`src/rtl/freq_ascii_pkg.sv`:
```
// Shared constants and state encoding for the frequency-to-ASCII framer.
package freq_ascii_pkg;

    localparam int unsigned FRAME_BYTES = 11;

    localparam logic [7:0] CH_F  = 8'h46;
    localparam logic [7:0] CH_SP = 8'h20;
    localparam logic [7:0] CH_0  = 8'h30;
    localparam logic [7:0] CH_CR = 8'h0D;
    localparam logic [7:0] CH_LF = 8'h0A;

    typedef enum logic [1:0] {
        StIdle,
        StLoad,
        StShift,
        StPack
    } state_e;

endpackage

```
`src/rtl/bin2bcd_seq.sv`:
```
// Sequential double-dabble: one cycle to arm after start, then DATA_W shift steps.
// done is high during the final step; bcd_out is final from the following cycle.
module bin2bcd_seq #(
    parameter int unsigned DATA_W = 26,
    parameter int unsigned DIGITS = 8
) (
    input  logic                  clk,
    input  logic                  rst_n,
    input  logic                  start,
    input  logic [DATA_W-1:0]     bin_in,
    output logic                  done,
    output logic [DIGITS*4-1:0]   bcd_out
);

    localparam int unsigned IterW = $clog2(DATA_W + 1);
    localparam int unsigned BcdW  = DIGITS * 4;

    logic [DATA_W-1:0] bin_q, bin_d;
    logic [BcdW-1:0]   bcd_q, bcd_d, bcd_adj;
    logic [IterW-1:0]  iter_q, iter_d;
    logic              arm_q, arm_d;
    logic              run_q, run_d;
    logic              last_step;

    assign last_step = run_q && (iter_q == IterW'(DATA_W - 1));
    assign done      = last_step;
    assign bcd_out   = bcd_q;

    // Add 3 to every nibble >= 5 ahead of the shift
    always_comb begin
        bcd_adj = bcd_q;
        for (int i = 0; i < int'(DIGITS); i++) begin
            if (bcd_q[4*i +: 4] >= 4'd5) begin
                bcd_adj[4*i +: 4] = bcd_q[4*i +: 4] + 4'd3;
            end
        end
    end

    // Next-state: load on start, clear counter while armed, then shift {bcd,bin}
    always_comb begin
        bin_d  = bin_q;
        bcd_d  = bcd_q;
        iter_d = iter_q;
        arm_d  = arm_q;
        run_d  = run_q;
        if (start) begin
            bin_d  = bin_in;
            bcd_d  = '0;
            iter_d = '0;
            arm_d  = 1'b1;
            run_d  = 1'b0;
        end else if (arm_q) begin
            iter_d = '0;
            arm_d  = 1'b0;
            run_d  = 1'b1;
        end else if (run_q) begin
            bcd_d  = {bcd_adj[BcdW-2:0], bin_q[DATA_W-1]};
            bin_d  = {bin_q[DATA_W-2:0], 1'b0};
            iter_d = iter_q + IterW'(1);
            if (last_step) begin
                run_d = 1'b0;
            end
        end
    end

    // Conversion state registers, synchronous reset aborts any conversion
    always_ff @(posedge clk) begin
        if (!rst_n) begin
            bin_q  <= '0;
            bcd_q  <= '0;
            iter_q <= '0;
            arm_q  <= 1'b0;
            run_q  <= 1'b0;
        end else begin
            bin_q  <= bin_d;
            bcd_q  <= bcd_d;
            iter_q <= iter_d;
            arm_q  <= arm_d;
            run_q  <= run_d;
        end
    end

endmodule

```
`src/rtl/freq_ascii_framer.sv`:
```
// Periodically samples the measured frequency, converts it to decimal and
// presents an 11-byte ASCII frame ("F" + 8 digits + CR LF) with a one-cycle strobe.
module freq_ascii_framer
    import freq_ascii_pkg::*;
#(
    parameter int unsigned DATA_W       = 26,
    parameter int unsigned DIGITS       = 8,
    parameter int unsigned FRAME_PERIOD = 20_000_000,
    parameter bit          LZ_BLANK     = 1'b1
) (
    input  logic                     clk,
    input  logic                     rst_n,
    input  logic [DATA_W-1:0]        data_fx,
    output logic [FRAME_BYTES*8-1:0] data_uart,
    output logic                     txd_en,
    output logic                     busy
);

    localparam int unsigned CntW   = $clog2(FRAME_PERIOD);
    localparam int unsigned FrameW = FRAME_BYTES * 8;

    logic [CntW-1:0]     cnt_q, cnt_d;
    logic                tick;
    state_e              state_q, state_d;
    logic                conv_start;
    logic                conv_done;
    logic [DIGITS*4-1:0] bcd;
    logic [FrameW-1:0]   frame;
    logic [FrameW-1:0]   data_uart_q;
    logic                txd_en_q;

    assign tick      = (cnt_q == CntW'(FRAME_PERIOD - 1));
    assign busy      = (state_q != StIdle);
    assign data_uart = data_uart_q;
    assign txd_en    = txd_en_q;

    bin2bcd_seq #(
        .DATA_W (DATA_W),
        .DIGITS (DIGITS)
    ) u_bin2bcd (
        .clk     (clk),
        .rst_n   (rst_n),
        .start   (conv_start),
        .bin_in  (data_fx),
        .done    (conv_done),
        .bcd_out (bcd)
    );

    // Free-running sample period counter
    always_comb begin
        cnt_d = tick ? '0 : cnt_q + CntW'(1);
    end

    // Sequencer: IDLE -> LOAD -> SHIFT -> PACK; ticks outside IDLE are dropped
    always_comb begin
        state_d    = state_q;
        conv_start = 1'b0;
        case (state_q)
            StIdle: begin
                if (tick) begin
                    conv_start = 1'b1;
                    state_d    = StLoad;
                end
            end
            StLoad:  state_d = StShift;
            StShift: if (conv_done) state_d = StPack;
            StPack:  state_d = StIdle;
            default: state_d = StIdle;
        endcase
    end

    // Frame assembly with optional leading-zero blanking; units digit always shown
    always_comb begin
        logic       seen_nz;
        logic [3:0] nib;
        frame   = '0;
        seen_nz = 1'b0;
        nib     = '0;
        frame[FrameW-1 -: 8] = CH_F;
        frame[15:8]          = CH_CR;
        frame[7:0]           = CH_LF;
        for (int k = 0; k < int'(DIGITS); k++) begin
            nib = bcd[4*(int'(DIGITS)-1-k) +: 4];
            if (nib != 4'd0 || k == int'(DIGITS) - 1) begin
                seen_nz = 1'b1;
            end
            frame[8*(int'(FRAME_BYTES)-2-k) +: 8] =
                (LZ_BLANK && !seen_nz) ? CH_SP : CH_0 + {4'h0, nib};
        end
    end

    // Counter, FSM and output registers
    always_ff @(posedge clk) begin
        if (!rst_n) begin
            cnt_q       <= '0;
            state_q     <= StIdle;
            data_uart_q <= '0;
            txd_en_q    <= 1'b0;
        end else begin
            cnt_q    <= cnt_d;
            state_q  <= state_d;
            txd_en_q <= (state_q == StPack);
            if (state_q == StPack) begin
                data_uart_q <= frame;
            end
        end
    end

endmodule
```
`config.mk`:
```
export PLATFORM = ihp-sg13g2
export DESIGN_NAME = freq_ascii_framer
export DESIGN_NICKNAME = d
export VERILOG_FILES = /design/src/rtl/freq_ascii_pkg.sv /design/src/rtl/bin2bcd_seq.sv /design/src/rtl/freq_ascii_framer.sv
export SDC_FILE = /design/constraint.sdc
export NUM_CORES = 1
export LEC_CHECK = 0
export ABC_AREA = 0
export BUFFER_PORTS_ARGS = -buffer_cell sg13g2_buf_2
export CORE_MARGIN = 20
export CORE_UTILIZATION = 45
export DETAILED_ROUTE_END_ITERATION = 10
export GPL_TIMING_DRIVEN = 1
export PLACE_DENSITY_LB_ADDON = 0.3
export SYNTH_ARGS = -nofsm -noshare
export SYNTH_HDL_FRONTEND = slang
export SYNTH_HIERARCHICAL = 1
export SYNTH_SLANG_ARGS = --single-unit
```
`constraint.sdc`:
```
create_clock -name clk -period 1.5 [get_ports clk]
set_input_delay 0.075 -clock clk [delete_from_list [all_inputs] [get_ports clk]]
set_output_delay 0.075 -clock clk [all_outputs]
set_load 0.01 [all_outputs]
```
`ihp-sg13g2_excerpts/config.mk`:
```
# From ihp-sg13g2/config.mk (excerpt)
# A value set with ?= is a default, which the design's own settings replace.
export DONT_USE_CELLS += \
sg13g2_lgcp_1 \
sg13g2_sighold \
sg13g2_slgcp_1 \
sg13g2_dfrbp_2
export CORE_MARGIN ?= 17.5
export PLACE_DENSITY ?= 0.65
export MIN_ROUTING_LAYER    ?= Metal2
export MAX_ROUTING_LAYER    ?= Metal5
```
`ihp-sg13g2_excerpts/tech.lef`:
```
# From ihp-sg13g2/lef/sg13g2_tech.lef (excerpt)
LAYER Metal1
  TYPE ROUTING ;
  DIRECTION HORIZONTAL ;
  PITCH 0.42 ;
  WIDTH 0.16 ;
END Metal1
LAYER Metal2
  TYPE ROUTING ;
  DIRECTION VERTICAL ;
  PITCH 0.48 ;
  WIDTH 0.20 ;
END Metal2
LAYER Metal3
  TYPE ROUTING ;
  DIRECTION HORIZONTAL ;
  PITCH 0.42 ;
  WIDTH 0.20 ;
END Metal3
LAYER Metal4
  TYPE ROUTING ;
  DIRECTION VERTICAL ;
  PITCH 0.48 ;
  WIDTH 0.20 ;
END Metal4
LAYER Metal5
  TYPE ROUTING ;
  DIRECTION HORIZONTAL ;
  PITCH 0.42 ;
  WIDTH 0.20 ;
END Metal5
# From ihp-sg13g2/lef/sg13g2_stdcell.lef (excerpt)
SITE CoreSite
  CLASS CORE ;
  SIZE 0.48 BY 3.78 ;
END CoreSite
```
`ihp-sg13g2_excerpts/setRC.tcl`:
```
# From ihp-sg13g2/setRC.tcl (excerpt)
# Resistance in kohm and capacitance in pF, per um of wire. Final timing uses extracted values instead.
set_layer_rc -layer Metal2 -resistance 2.53519E-03 -capacitance 1.69121E-04
set_layer_rc -layer Metal3 -resistance 1.54329E-03 -capacitance 1.82832E-04
set_layer_rc -layer Metal4 -resistance 6.31424E-04 -capacitance 1.66454E-04
set_layer_rc -layer Metal5 -resistance 6.84051E-04 -capacitance 8.57431E-05
set_wire_rc -signal -resistance 2.07259E-03 -capacitance 1.73072E-04
set_wire_rc -clock -resistance 2.48603E-03 -capacitance 1.44812E-04
```
`ihp-sg13g2_excerpts/cells.lib`:
```
/* Parts of the Liberty data used for synthesis and timing (excerpt, values as in the source).
   Cells: for some kinds of gate, the type with the most instances after synthesis of the first run.
   Some cells of the worst setup path after synthesis of the first run are included. Delay tables
   are given for some arcs of that path. Where several tables fit an arc's edges, the slowest sets
   its delay; tables that set no delay on this path are left out. Everything else is left out. */
/* ihp-sg13g2/lib/sg13g2_stdcell_typ_1p20V_25C.lib */
library (sg13g2_stdcell_typ_1p20V_25C) {
  delay_model : table_lookup;
  capacitive_load_unit (1,pf);
  leakage_power_unit : "1pW";
  time_unit : "1ns";
  voltage_unit : "1V";
  input_threshold_pct_fall : 50;
  input_threshold_pct_rise : 50;
  nom_temperature : 25;
  nom_voltage : 1.2;
  output_threshold_pct_fall : 50;
  output_threshold_pct_rise : 50;
  slew_lower_threshold_pct_fall : 20;
  slew_lower_threshold_pct_rise : 20;
  slew_upper_threshold_pct_fall : 80;
  slew_upper_threshold_pct_rise : 80;
  operating_conditions (sg13g2_stdcell_typ_1p20V_25C) {
    process : 1;
    temperature : 25;
    voltage : 1.2;
  }
  lu_table_template (TIMING_DELAY_7x7ds1) {
    variable_1 : input_net_transition;
    variable_2 : total_output_net_capacitance;
  }
  cell (sg13g2_a21oi_1) {
    area : 9.072;
    cell_leakage_power : 114.477;
    pin (Y) {
      direction : "output";
      function : "!((A1*A2)+B1)";
    }
    pin (A1) {
      direction : "input";
      capacitance : 0.00301392;
    }
    pin (A2) {
      direction : "input";
      capacitance : 0.00304949;
    }
    pin (B1) {
      direction : "input";
      capacitance : 0.00287829;
    }
  }
  cell (sg13g2_and2_1) {
    area : 9.072;
    pin (X) {
      direction : "output";
      function : "(A*B)";
      timing () {
        related_pin : "B";
        timing_sense : positive_unate;
        timing_type : combinational;
        cell_fall (TIMING_DELAY_7x7ds1) {
          index_1 ("0.0186, 0.0966, 0.174, 0.3294, 0.6408, 1.263, 2.5074");
          index_2 ("0.001, 0.0234, 0.039, 0.0648, 0.108, 0.18, 0.3");
          values ( \
            "0.0614448, 0.117965, 0.153018, 0.210706, 0.306659, 0.466508, 0.732921", \
            "0.0973659, 0.155017, 0.190214, 0.247848, 0.344, 0.503835, 0.770086", \
            "0.120862, 0.179861, 0.215178, 0.272913, 0.36892, 0.528953, 0.795142", \
            "0.154212, 0.216689, 0.252002, 0.309939, 0.406068, 0.566132, 0.832455", \
            "0.199945, 0.269128, 0.304506, 0.362277, 0.458214, 0.618285, 0.88465", \
            "0.256306, 0.336777, 0.373573, 0.431159, 0.526749, 0.68673, 0.952606", \
            "0.325908, 0.424188, 0.463893, 0.524454, 0.62005, 0.77953, 1.04597" \
          );
        }
      }
    }
    pin (A) {
      direction : "input";
      capacitance : 0.00254256;
    }
    pin (B) {
      direction : "input";
      capacitance : 0.00253612;
    }
  }
  cell (sg13g2_buf_1) {
    area : 7.2576;
    cell_leakage_power : 110.317;
    pin (X) {
      direction : "output";
      function : "A";
      timing () {
        related_pin : "A";
        timing_sense : positive_unate;
        timing_type : combinational;
        cell_fall (TIMING_DELAY_7x7ds1) {
          index_1 ("0.0186, 0.0966, 0.174, 0.3294, 0.6408, 1.263, 2.5074");
          index_2 ("0.001, 0.0234, 0.039, 0.0648, 0.108, 0.18, 0.3");
          values ( \
            "0.0526983, 0.107891, 0.142774, 0.200168, 0.296146, 0.455843, 0.722237", \
            "0.0854813, 0.142136, 0.177085, 0.234525, 0.330515, 0.491617, 0.756459", \
            "0.105421, 0.163464, 0.198522, 0.256115, 0.352066, 0.511884, 0.778005", \
            "0.132725, 0.194589, 0.229552, 0.287209, 0.383192, 0.54323, 0.809102", \
            "0.16867, 0.237272, 0.27227, 0.32979, 0.425438, 0.585066, 0.851331", \
            "0.212305, 0.292907, 0.329177, 0.387075, 0.482603, 0.641712, 0.908017", \
            "0.262584, 0.362418, 0.402889, 0.463657, 0.559591, 0.719389, 0.985341" \
          );
        }
      }
    }
    pin (A) {
      direction : "input";
      capacitance : 0.00226339;
    }
  }
  cell (sg13g2_dfrbpq_1) {
    area : 48.9888;
    cell_leakage_power : 510.516;
    pin (Q) {
      direction : "output";
      function : "IQ";
    }
    pin (CLK) {
      direction : "input";
      capacitance : 0.00276968;
    }
    pin (D) {
      direction : "input";
      capacitance : 0.00141962;
    }
    pin (RESET_B) {
      direction : "input";
      capacitance : 0.00508666;
    }
    ff (IQ,IQN) {
      clear : "RESET_B'";
      clocked_on : "CLK";
      next_state : "D";
    }
  }
  cell (sg13g2_mux2_1) {
    area : 18.144;
    pin (X) {
      direction : "output";
      function : "(!S*A0)+(S*A1)";
      timing () {
        related_pin : "S";
        timing_sense : negative_unate;
        timing_type : combinational;
        when : "(A0 * !A1)";
        cell_fall (TIMING_DELAY_7x7ds1) {
          index_1 ("0.0186, 0.0966, 0.174, 0.3294, 0.6408, 1.263, 2.5074");
          index_2 ("0.001, 0.0234, 0.039, 0.0648, 0.108, 0.18, 0.3");
          values ( \
            "0.138607, 0.204684, 0.240811, 0.299048, 0.395457, 0.555442, 0.821987", \
            "0.171992, 0.237997, 0.274246, 0.332492, 0.428918, 0.58914, 0.855724", \
            "0.193266, 0.259153, 0.295551, 0.353757, 0.450214, 0.610351, 0.876965", \
            "0.223782, 0.289763, 0.326061, 0.384371, 0.480781, 0.640974, 0.90745", \
            "0.268417, 0.334422, 0.370815, 0.429111, 0.525507, 0.685743, 0.952196", \
            "0.330238, 0.396961, 0.433315, 0.491585, 0.588106, 0.748273, 1.01484", \
            "0.412935, 0.481315, 0.517845, 0.576458, 0.672935, 0.833431, 1.0999" \
          );
        }
      }
    }
    pin (A0) {
      direction : "input";
      capacitance : 0.00278055;
    }
    pin (A1) {
      direction : "input";
      capacitance : 0.00288461;
    }
    pin (S) {
      direction : "input";
      capacitance : 0.00505031;
    }
  }
  cell (sg13g2_nand2_1) {
    area : 7.2576;
    cell_leakage_power : 81.2456;
    pin (Y) {
      direction : "output";
      function : "!(A*B)";
    }
    pin (A) {
      direction : "input";
      capacitance : 0.00288593;
    }
    pin (B) {
      direction : "input";
      capacitance : 0.00297812;
    }
  }
  cell (sg13g2_nor2_1) {
    area : 7.2576;
    cell_leakage_power : 82.9235;
    pin (Y) {
      direction : "output";
      function : "!(A+B)";
    }
    pin (A) {
      direction : "input";
      capacitance : 0.00304068;
    }
    pin (B) {
      direction : "input";
      capacitance : 0.00291906;
    }
  }
}
```
# After elaboration in Yosys (flattened, before gate mapping)
# Cells that the tools add are included.
[word_totals]
register_bits = 163
output_inout_bits = 90
input_bits = 28
elab_cells = 96
[classes]
n_reduce_logical = 17
mux = 34
order_cmp = 8
n_bitwise = 2
n_eq_ne = 8
addsub = 18
[op_table]
columns = ["operator", "count"]
rows = [
  ["$mux W26", 3],
  ["$add A6 B4 Y7 const A", 8],
  ["$mux W7", 7],
  ["$ge A4 B3 Y1 const B", 8],
  ["$add A4 B2 Y4 const B", 7],
  ["$mux W4", 7],
  ["$reduce_bool A4 Y1", 7],
  ["$add A25 B1 Y25 const B", 1],
  ["$eq A25 B25 Y1 const B", 1],
  ["$mux W1", 13],
  ["$pmux W2 S4", 1],
  ["$ne A2 B2 Y1 const B", 3],
  ["$reduce_and A2 Y1", 3],
  ["$add A5 B1 Y5 const B", 1],
  ["$eq A5 B5 Y1 const B", 1],
  ["$eq A2 B2 Y1 const B", 2],
  ["$mux W2", 2],
  ["$reduce_bool A2 Y1", 2],
  ["$reduce_or A2 Y1", 2],
  ["$add A3 B2 Y3 const B", 1],
  ["$mux W3", 1],
  ["$reduce_or A3 Y1", 1],
  ["$eq A2 B1 Y1 const B", 1],
  ["$logic_not A2 Y1", 1],
  ["2 further kinds", 3],
]

# Logic depth before layout (Yosys ltp)
# Gate-level depths: netlist of the first run.
[logic_depth]
word_depth = 9
depth_mapped = 10

# By module
# Netlist of the first run, hierarchy kept.
[by_module_without_submodules]
columns = ["module", "instances", "seq_area_each_um2", "area_each_um2", "cells_each"]
rows = [
  ["bin2bcd_seq", 1, 3184.3, 6344.3, 341],
  ["freq_ascii_framer", 1, 3331.2, 6016.6, 373],
]

# Worst setup path before layout of the first run
# No wires, ideal clock.
[synth_path]
kind = "reg2reg"
from = "register cnt_q[0]"
to = "register u_bin2bcd.bin_q[24]"
path_slack_ps = -90
stages_incl_launch_ff = 10
t_arrival_ps = 1473
path_cell_list = "dfrbpq_1 nand4_1 buf_1 nor2_2 nand4_1 nor2_1 buf_2 buf_2 mux2_1 and2_1"
[synth_via]
elab_chain_len = 5
[synth_lines]
columns = ["item", "line_no", "source"]
rows = [
  ["start: declaration", "freq_ascii_framer.sv:22", "logic [CntW-1:0] cnt_q, cnt_d;"],
  ["start signal: assignment", "freq_ascii_framer.sv:100", "cnt_q <= cnt_d;"],
  ["$eq A25 B25 Y1 *", "freq_ascii_framer.sv:32", "assign tick = (cnt_q == CntW'(FRAME_PERIOD - 1));"],
  ["$mux W1 *", "freq_ascii_framer.sv:60", "if (tick) begin"],
  ["$mux W1 *", "freq_ascii_framer.sv:58", "case (state_q)"],
  ["net conv_start", "freq_ascii_framer.sv:25", "logic conv_start;"],
  ["$ne A2 B2 Y1 (no source line) / $reduce_bool A2 Y1 (equally long branches)", "-", ""],
  ["$reduce_and A2 Y1 (no source line)", "-", ""],
  ["end signal: assignment", "bin2bcd_seq.sv:75", "bin_q <= bin_d;"],
  ["end: declaration", "bin2bcd_seq.sv:18", "logic [DATA_W-1:0] bin_q, bin_d;"],
]
# The timed path passes the listed nets; every way through them passes the cells marked *.
# A chain may end at the register's enable or synchronous reset.

# Worst setup path in the final report of the first run
[layout_path]
from = "register cnt_q[15]"
to = "register u_bin2bcd.bin_q[17]"
# Same word-level chain as after synthesis.

# Cells and area after synthesis of the first run, for the excerpt's cell types
[synth_cells_by_type]
columns = ["lib_cell", "count", "total_area_um2"]
rows = [
  ["dfrbpq_1", 133, 6515.5],
  ["nand2_1", 87, 631.4],
  ["a21oi_1", 70, 635.0],
  ["buf_1", 67, 486.3],
  ["nor2_1", 60, 435.5],
  ["mux2_1", 51, 925.3],
  ["and2_1", 41, 372.0],
  ["other types (26)", 205, 2359.9],
  ["total", 714, 12360.9],
]

# Cell delays on the worst setup path before layout of the first run
# No wires, ideal clock.
[synth_path_start]
kind = "reg2reg"
launch_clock_arrival_ns = 0.0000
[synth_arcs]
columns = ["lib_cell", "arc", "edges", "input_slew_ns", "load_cap_pF", "cell_delay_ns", "out_arrival_ns"]
rows = [
  ["dfrbpq_1", "CLK to Q", "rise to rise", 0.0000, 0.0202, 0.2030, 0.2030],
  ["nand4_1", "A to Y", "rise to fall", 0.0907, 0.0022, 0.0915, 0.2946],
  ["buf_1", "A to X", "fall to fall", 0.0741, 0.0342, 0.1565, 0.4511],
  ["nor2_2", "A to Y", "fall to rise", 0.1124, 0.0232, 0.1410, 0.5921],
  ["nand4_1", "A to Y", "rise to fall", 0.1465, 0.0111, 0.1830, 0.7752],
  ["nor2_1", "B to Y", "fall to rise", 0.1695, 0.0072, 0.1157, 0.8909],
  ["buf_2", "A to X", "rise to rise", 0.1015, 0.0493, 0.1698, 1.0607],
  ["buf_2", "A to X", "rise to rise", 0.1095, 0.0443, 0.1651, 1.2258],
  ["mux2_1", "S to X", "rise to fall", 0.1000, 0.0025, 0.1773, 1.4031],
  ["and2_1", "B to X", "fall to fall", 0.0340, 0.0014, 0.0696, 1.4727],
]
[synth_capture]
t_arrival_ns = 1.4727
t_required_ns = 1.3829
path_slack_ns = -0.0898

==> results of run 1 <==
-- power breakdown --
group          internal, mW  switching, mW  total, mW
Clock                  3.16           1.26       4.42
Sequential             4.81        0.00335       4.82
Combinational        0.0718          0.117      0.189
-- path summary, 6_finish.rpt --
| check | cells after the start | slack, ps | endpoint | from |
|---|---|---|---|---|
| max | 8 | 120 | u_bin2bcd/bin_q[17] | cnt_q[15] |
| min | 2 | 290 | data_uart[74] | data_uart[74] |
| max reg2reg | 8 | 120 | u_bin2bcd/bin_q[17] | cnt_q[15] |
| min reg2reg | 2 | 290 | data_uart[74] | data_uart[74] |
-- cells by family after synthesis --
family,after synthesis
muxes,51
other,3
xor gates and xnor gates,36
buffers and inverters,89
DFF,133
AOI/OAI and AO/OA,131
and+or+nand+nor,271
-- cells in the mapped netlist, types with 13 or more instances --
master	number
a21oi_1	70
a22oi_1	17
and2_1	41
buf_1	67
dfrbpq_1	133
mux2_1	51
nand2_1	87
nand2b_1	13
nand3_1	17
nor2_1	60
o21ai_1	44
xor2_1	26
-- per-layer routing --
metal   vias up  wire, um  global-route usage
Metal1     2970         -                   -
Metal2     2360     11700               0.172
Metal3       42     10600               0.122
Metal4        0       177                   0
Metal5        -         0                   0
-- metrics by stage --
stage	total power, mW	setup slack (ps)	cells
floorplan	4.96	-6.43	876
global placement	4.99	35.8	951
detailed placement	4.99	18.9	951
CTS	9.47	7.50	1032
global route	9.67	9.54	1035
finish	9.43	123	1035
-- flip-flops by register name, indices dropped and copies added, names as in the netlist --
signal,flops
cnt_q,25
data_uart,40
state_q,2
txd_en,1
u_bin2bcd/arm_q,1
u_bin2bcd/bcd_out,32
u_bin2bcd/bin_q,26
u_bin2bcd/iter_q,5
u_bin2bcd/run_q,1
-- critical path, stage by stage, from the launching register on --
cell and delay, ps:
dfrbpq_1 200, nor4_2 140, and3_1 150, nand4_1 170, nor2_2 110, buf_8 120, buf_4 130, mux2_1 170
and2_1 80
-- repair_timing --
action | CTS | global route
setup buffers | 0 | 3
hold buffers | 27 | 0
resized for setup | 0 | 5
setup endpoints to repair | 0 | 47
endpoints found under the hold margin | 30 | 0
-- cell type report --
cell class | instances | area [um2]
fill | 1417 | 10700
sequential | 133 | 6520
multi-input combinational | 489 | 4990
timing repair buffer | 188 | 1850
clock buffer | 49 | 1500
tie | 165 | 1200
inverter | 6 | 32.7
clock inverter | 5 | 27.2
==> metrics.yaml, run 1 <==
grt_first_pass_wirelength_um: 35700
synth_seq_cells: 133
nNetsFinal: 1060
fp.dieW_um: 206
outcome: "finished, violations left"
timing.fmax_mhz: 726
fin_area_um2: 16100
drc: 0
ant_nets: 0
drt-initial-drc-count: 244
netlist_area_um2: 12400
setup_tns_ps: 0
powerDensity_nw_per_um2: 585
die-area_um2: 42300
vias_per_cell: 5.19
cts_tree: "done"
area_delta_synth_final_pct: 30.4
taps: 0
clkLatencyLatePin_ps: 370
clock_sinks: 133
h-tree-depth: 5
vias: 5372
vdd_drop_max_mv: 11.6
worstSetupStartpointType: "flop"
maxCapViolCount: 0
synth_comb_area_leader: "simple AND/OR/NAND/NOR gates"
synthSimpleGateAreaFrac: 0.186
whs_ps: 293
crit_path_max_fanout: 8
drv_slew: 0
synth_top_cell_by_area: "dfrbpq_1"
ys_warn_count: 4
p_leak_nw: 771
postSynthAreaPerCell_um2: 17.3
synth_top_area_share: 0.527
hpwl_um: 16700
clk_pin_slew_ps: 20
required_ps: 1750
fin_skew_ps: 9.06
yosysSeqAreaShare: 0.527
grt_max_degree: 17
synth-compound-area-share: 0.0986
arrival_ps: 1630
path_class: "flop to flop"
fp.dieH_um: 206
violations: "fanout limit"
io_buffers: 85
min_period_over_period: 0.918
antenna_found_initial: 0
grt_pass1_vias: 5651
synthCells: 714
fin_crit_ps: 1380
hp-class: "flop to flop"
placed_cell_area_um2: 14100
endpoint_kind: "flop"
cts_buffers: 49
grt-ovfl-total: 0
post_drt_wl_per_cell_um: 21.7
gp_congestion: 0.563
drive_above_1_share: 0.157
yosys.area_share.xor_xnor: 0.0423
tightestPinTransition_ps: 311
drv_fanout: 1
core-area_um2: 26800
drt_wl_total_um: 22500
ys.flop_type: "dfrbpq_1"
drt-pass1-iter-count: 4
grt_usage: 0.0722
yosysUniqueCellTypes: 33
postLayoutCoreUtil: 0.601
synthMuxAreaShare: 0.0749
ctsLongestPathBuffers: 3
synthTopCellsByArea: "dfrbpq_1 (53%), mux2_1 (7.5%), a21oi_1 (5.1%), nand2_1 (5.1%), buf_1 (3.9%)"
start_util: 0.461
mostFrequentLayoutCells: "dfrbpq_1 (133), tiehi (133), buf_2 (94)"
rsz0062_at_grt: "false"
max_slew_margin: 0.876
setup_viol: 0
io_pins: 118
std_cell_rows: 43
root_buffer: "buf_8"
hold_violations: 0
diodes: 0
(Power assumes the default switching activity.)
==> run 2, diff against run 1 <==
- SETUP_SLACK_MARGIN: default -> 0.3
==> run 2 against run 1 <==
Against the previous run:
- the flow still finishes with violations (fanout limit)
- non-clock buffer count rose by 24
- wire length is 4.4% higher
- cell area grew 5.0%
- critical path depth rose by 2
- clock-buffer cell count up 1
- fmax shrank 3.5%
- register-to-register slack worse by 50 ps
- power is 0.72% higher
- flip-flop and latch count stayed put
- critical path type unchanged
==> metrics.yaml, run 2 (synthesis gave the netlist of run 1 again) <==
die-area_um2: 42300
crit_start: "cnt_q[15]"
gp_congestion: 0.570
io_buffers: 85
finalWorstSetupSlack_ps: 72.5
outcome: "finished, violations left"
diodes: 0
cts_tree: "done"
r2r.worst_path.cells: 10
std_cell_rows: 43
post_drt_wl_per_cell_um: 22.1
rsz0062_at_grt: "true"
area_delta_synth_final_pct: 36.8
violations: "fanout limit"
ctsLongestPathBuffers: 3
setup_viol: 0
drt-pass1-iter-count: 5
reg2reg_to: "u_bin2bcd/bin_q[21]"
powerDensity_nw_per_um2: 561
grt_first_pass_wirelength_um: 36400
crit_path_max_fanout: 7
arrival_ps: 1680
vias_per_cell: 5.23
hold_violations: 0
maxCapViolCount: 0
fp.dieH_um: 206
min_period_over_period: 0.952
h-tree-depth: 5
vdd_drop_max_mv: 7.58
setup_tns_ps: 0
cts_buffers: 49
crit_path_end: "u_bin2bcd/bin_q[21]"
worstSetupStartpointType: "flop"
hp-class: "primary input to flop"
taps: 0
nNetsFinal: 1084
largest_reg_flops: 40
place_ws_ps: 24.7
io_pins: 118
max_slew_margin: 0.894
drt-initial-drc-count: 205
timing.fmax_mhz: 701
num-fill-cells: 1292
antenna_found_initial: 0
holdPathStages: 4
hpwl_um: 16300
r2r-start: "cnt_q[15]"
clk_pin_slew_ps: 30
mostFrequentLayoutCells: "tiehi (133), dfrbpq_1 (124), buf_2 (99)"
drc: 0
clkLatencyLatePin_ps: 370
clock_sinks: 133
path_class: "flop to flop"
drive_above_1_share: 0.217
grt-ovfl-total: 0
core-area_um2: 26800
layout_commonest_cell: "tiehi"
grt_usage: 0.0746
start_util: 0.461
tightestPinTransition_ps: 265
fin_crit_ps: 1430
grt_max_degree: 17
ant_nets: 0
root_buffer: "buf_8"
grt_pass1_vias: 5720
reg2reg_slack_ps: 70
drv_fanout: 1
endpoint_kind: "flop"
drv_slew: 0
p_leak_nw: 752
required_ps: 1750
drt_wl_total_um: 23500
fin_skew_ps: 9.34
fp.dieW_um: 206
vias: 5547
## run 2: what timing repair did
item / CTS / global route
hold buffers: 27 / 0
gates resized for setup: 70 / 24
pin swaps: 21 / 27
setup endpoints to repair: 86 / 89
setup buffers: 20 / 5
hold endpoints to repair: 30 / 0
## run 2: how the worst min path moves through the flow
| stage | start | end | slack (ps) |
|---|---|---|---|
| finish | rst_n | u_bin2bcd/bcd_out[31] | 60 |
| global route | rst_n | u_bin2bcd/bcd_out[31] | 40 |
| CTS | rst_n | cnt_q[18] | 30 |
| detailed placement | data_fx[0] | u_bin2bcd/bin_q[0] | 290 |
| global placement | data_uart[33] | data_uart[33] | 290 |
| floorplan | rst_n | data_uart[77] | 160 |
## run 2: layout make-up
class                           instances  area (um2)  area share
Sequential cell                       133        6530       0.386
Inverter                                6        32.7     0.00193
Clock inverter                          5        27.2     0.00161
Clock buffer                           50        1510      0.0893
Tie cell                              165        1200      0.0708
Timing Repair Buffer                  212        2430       0.144
Multi-Input combinational cell        489        5190       0.307
## run 2: stage by stage
stage	util	instance area, um2	instances	total power [mW]	hold WS (ps)
5_1_grt	0.630	16900	1060	9.75	38.5
4_1_cts	0.624	16700	1055	9.53	33.9
2_1_floorplan	-	13600	876	4.96	160
6_report	0.630	16900	1060	9.50	59.7
3_3_place_gp	0.527	14100	953	4.99	285
3_5_place_dp	0.527	14100	953	4.99	287
## run 2: layer usage
metal / wire length, um / track usage / part of all wire / vias up
Metal5: 0 / 0 / 0 / -
Metal4: 661 / 0 / 0.028 / 0
Metal3: 10800 / 0.122 / 0.46 / 119
Metal2: 12100 / 0.183 / 0.51 / 2410
Metal1: - / - / - / 3018
## run 2: critical path: stages (launching register included)
cell	delay, ps
dfrbpq_2	180
nor4_2	140
and3_1	170
nand4_1	120
buf_2	120
nor2_2	60
buf_2	100
buf_16	90
buf_16	70
mux2_1	160
and2_1	90
## run 2: where the power goes
part | total [mW] | switching (mW) | internal [mW]
registers | 4.82 | 0.00312 | 4.82
logic | 0.227 | 0.130 | 0.0972
clock network | 4.45 | 1.28 | 3.17
total | 9.50 | 1.41 | 8.09
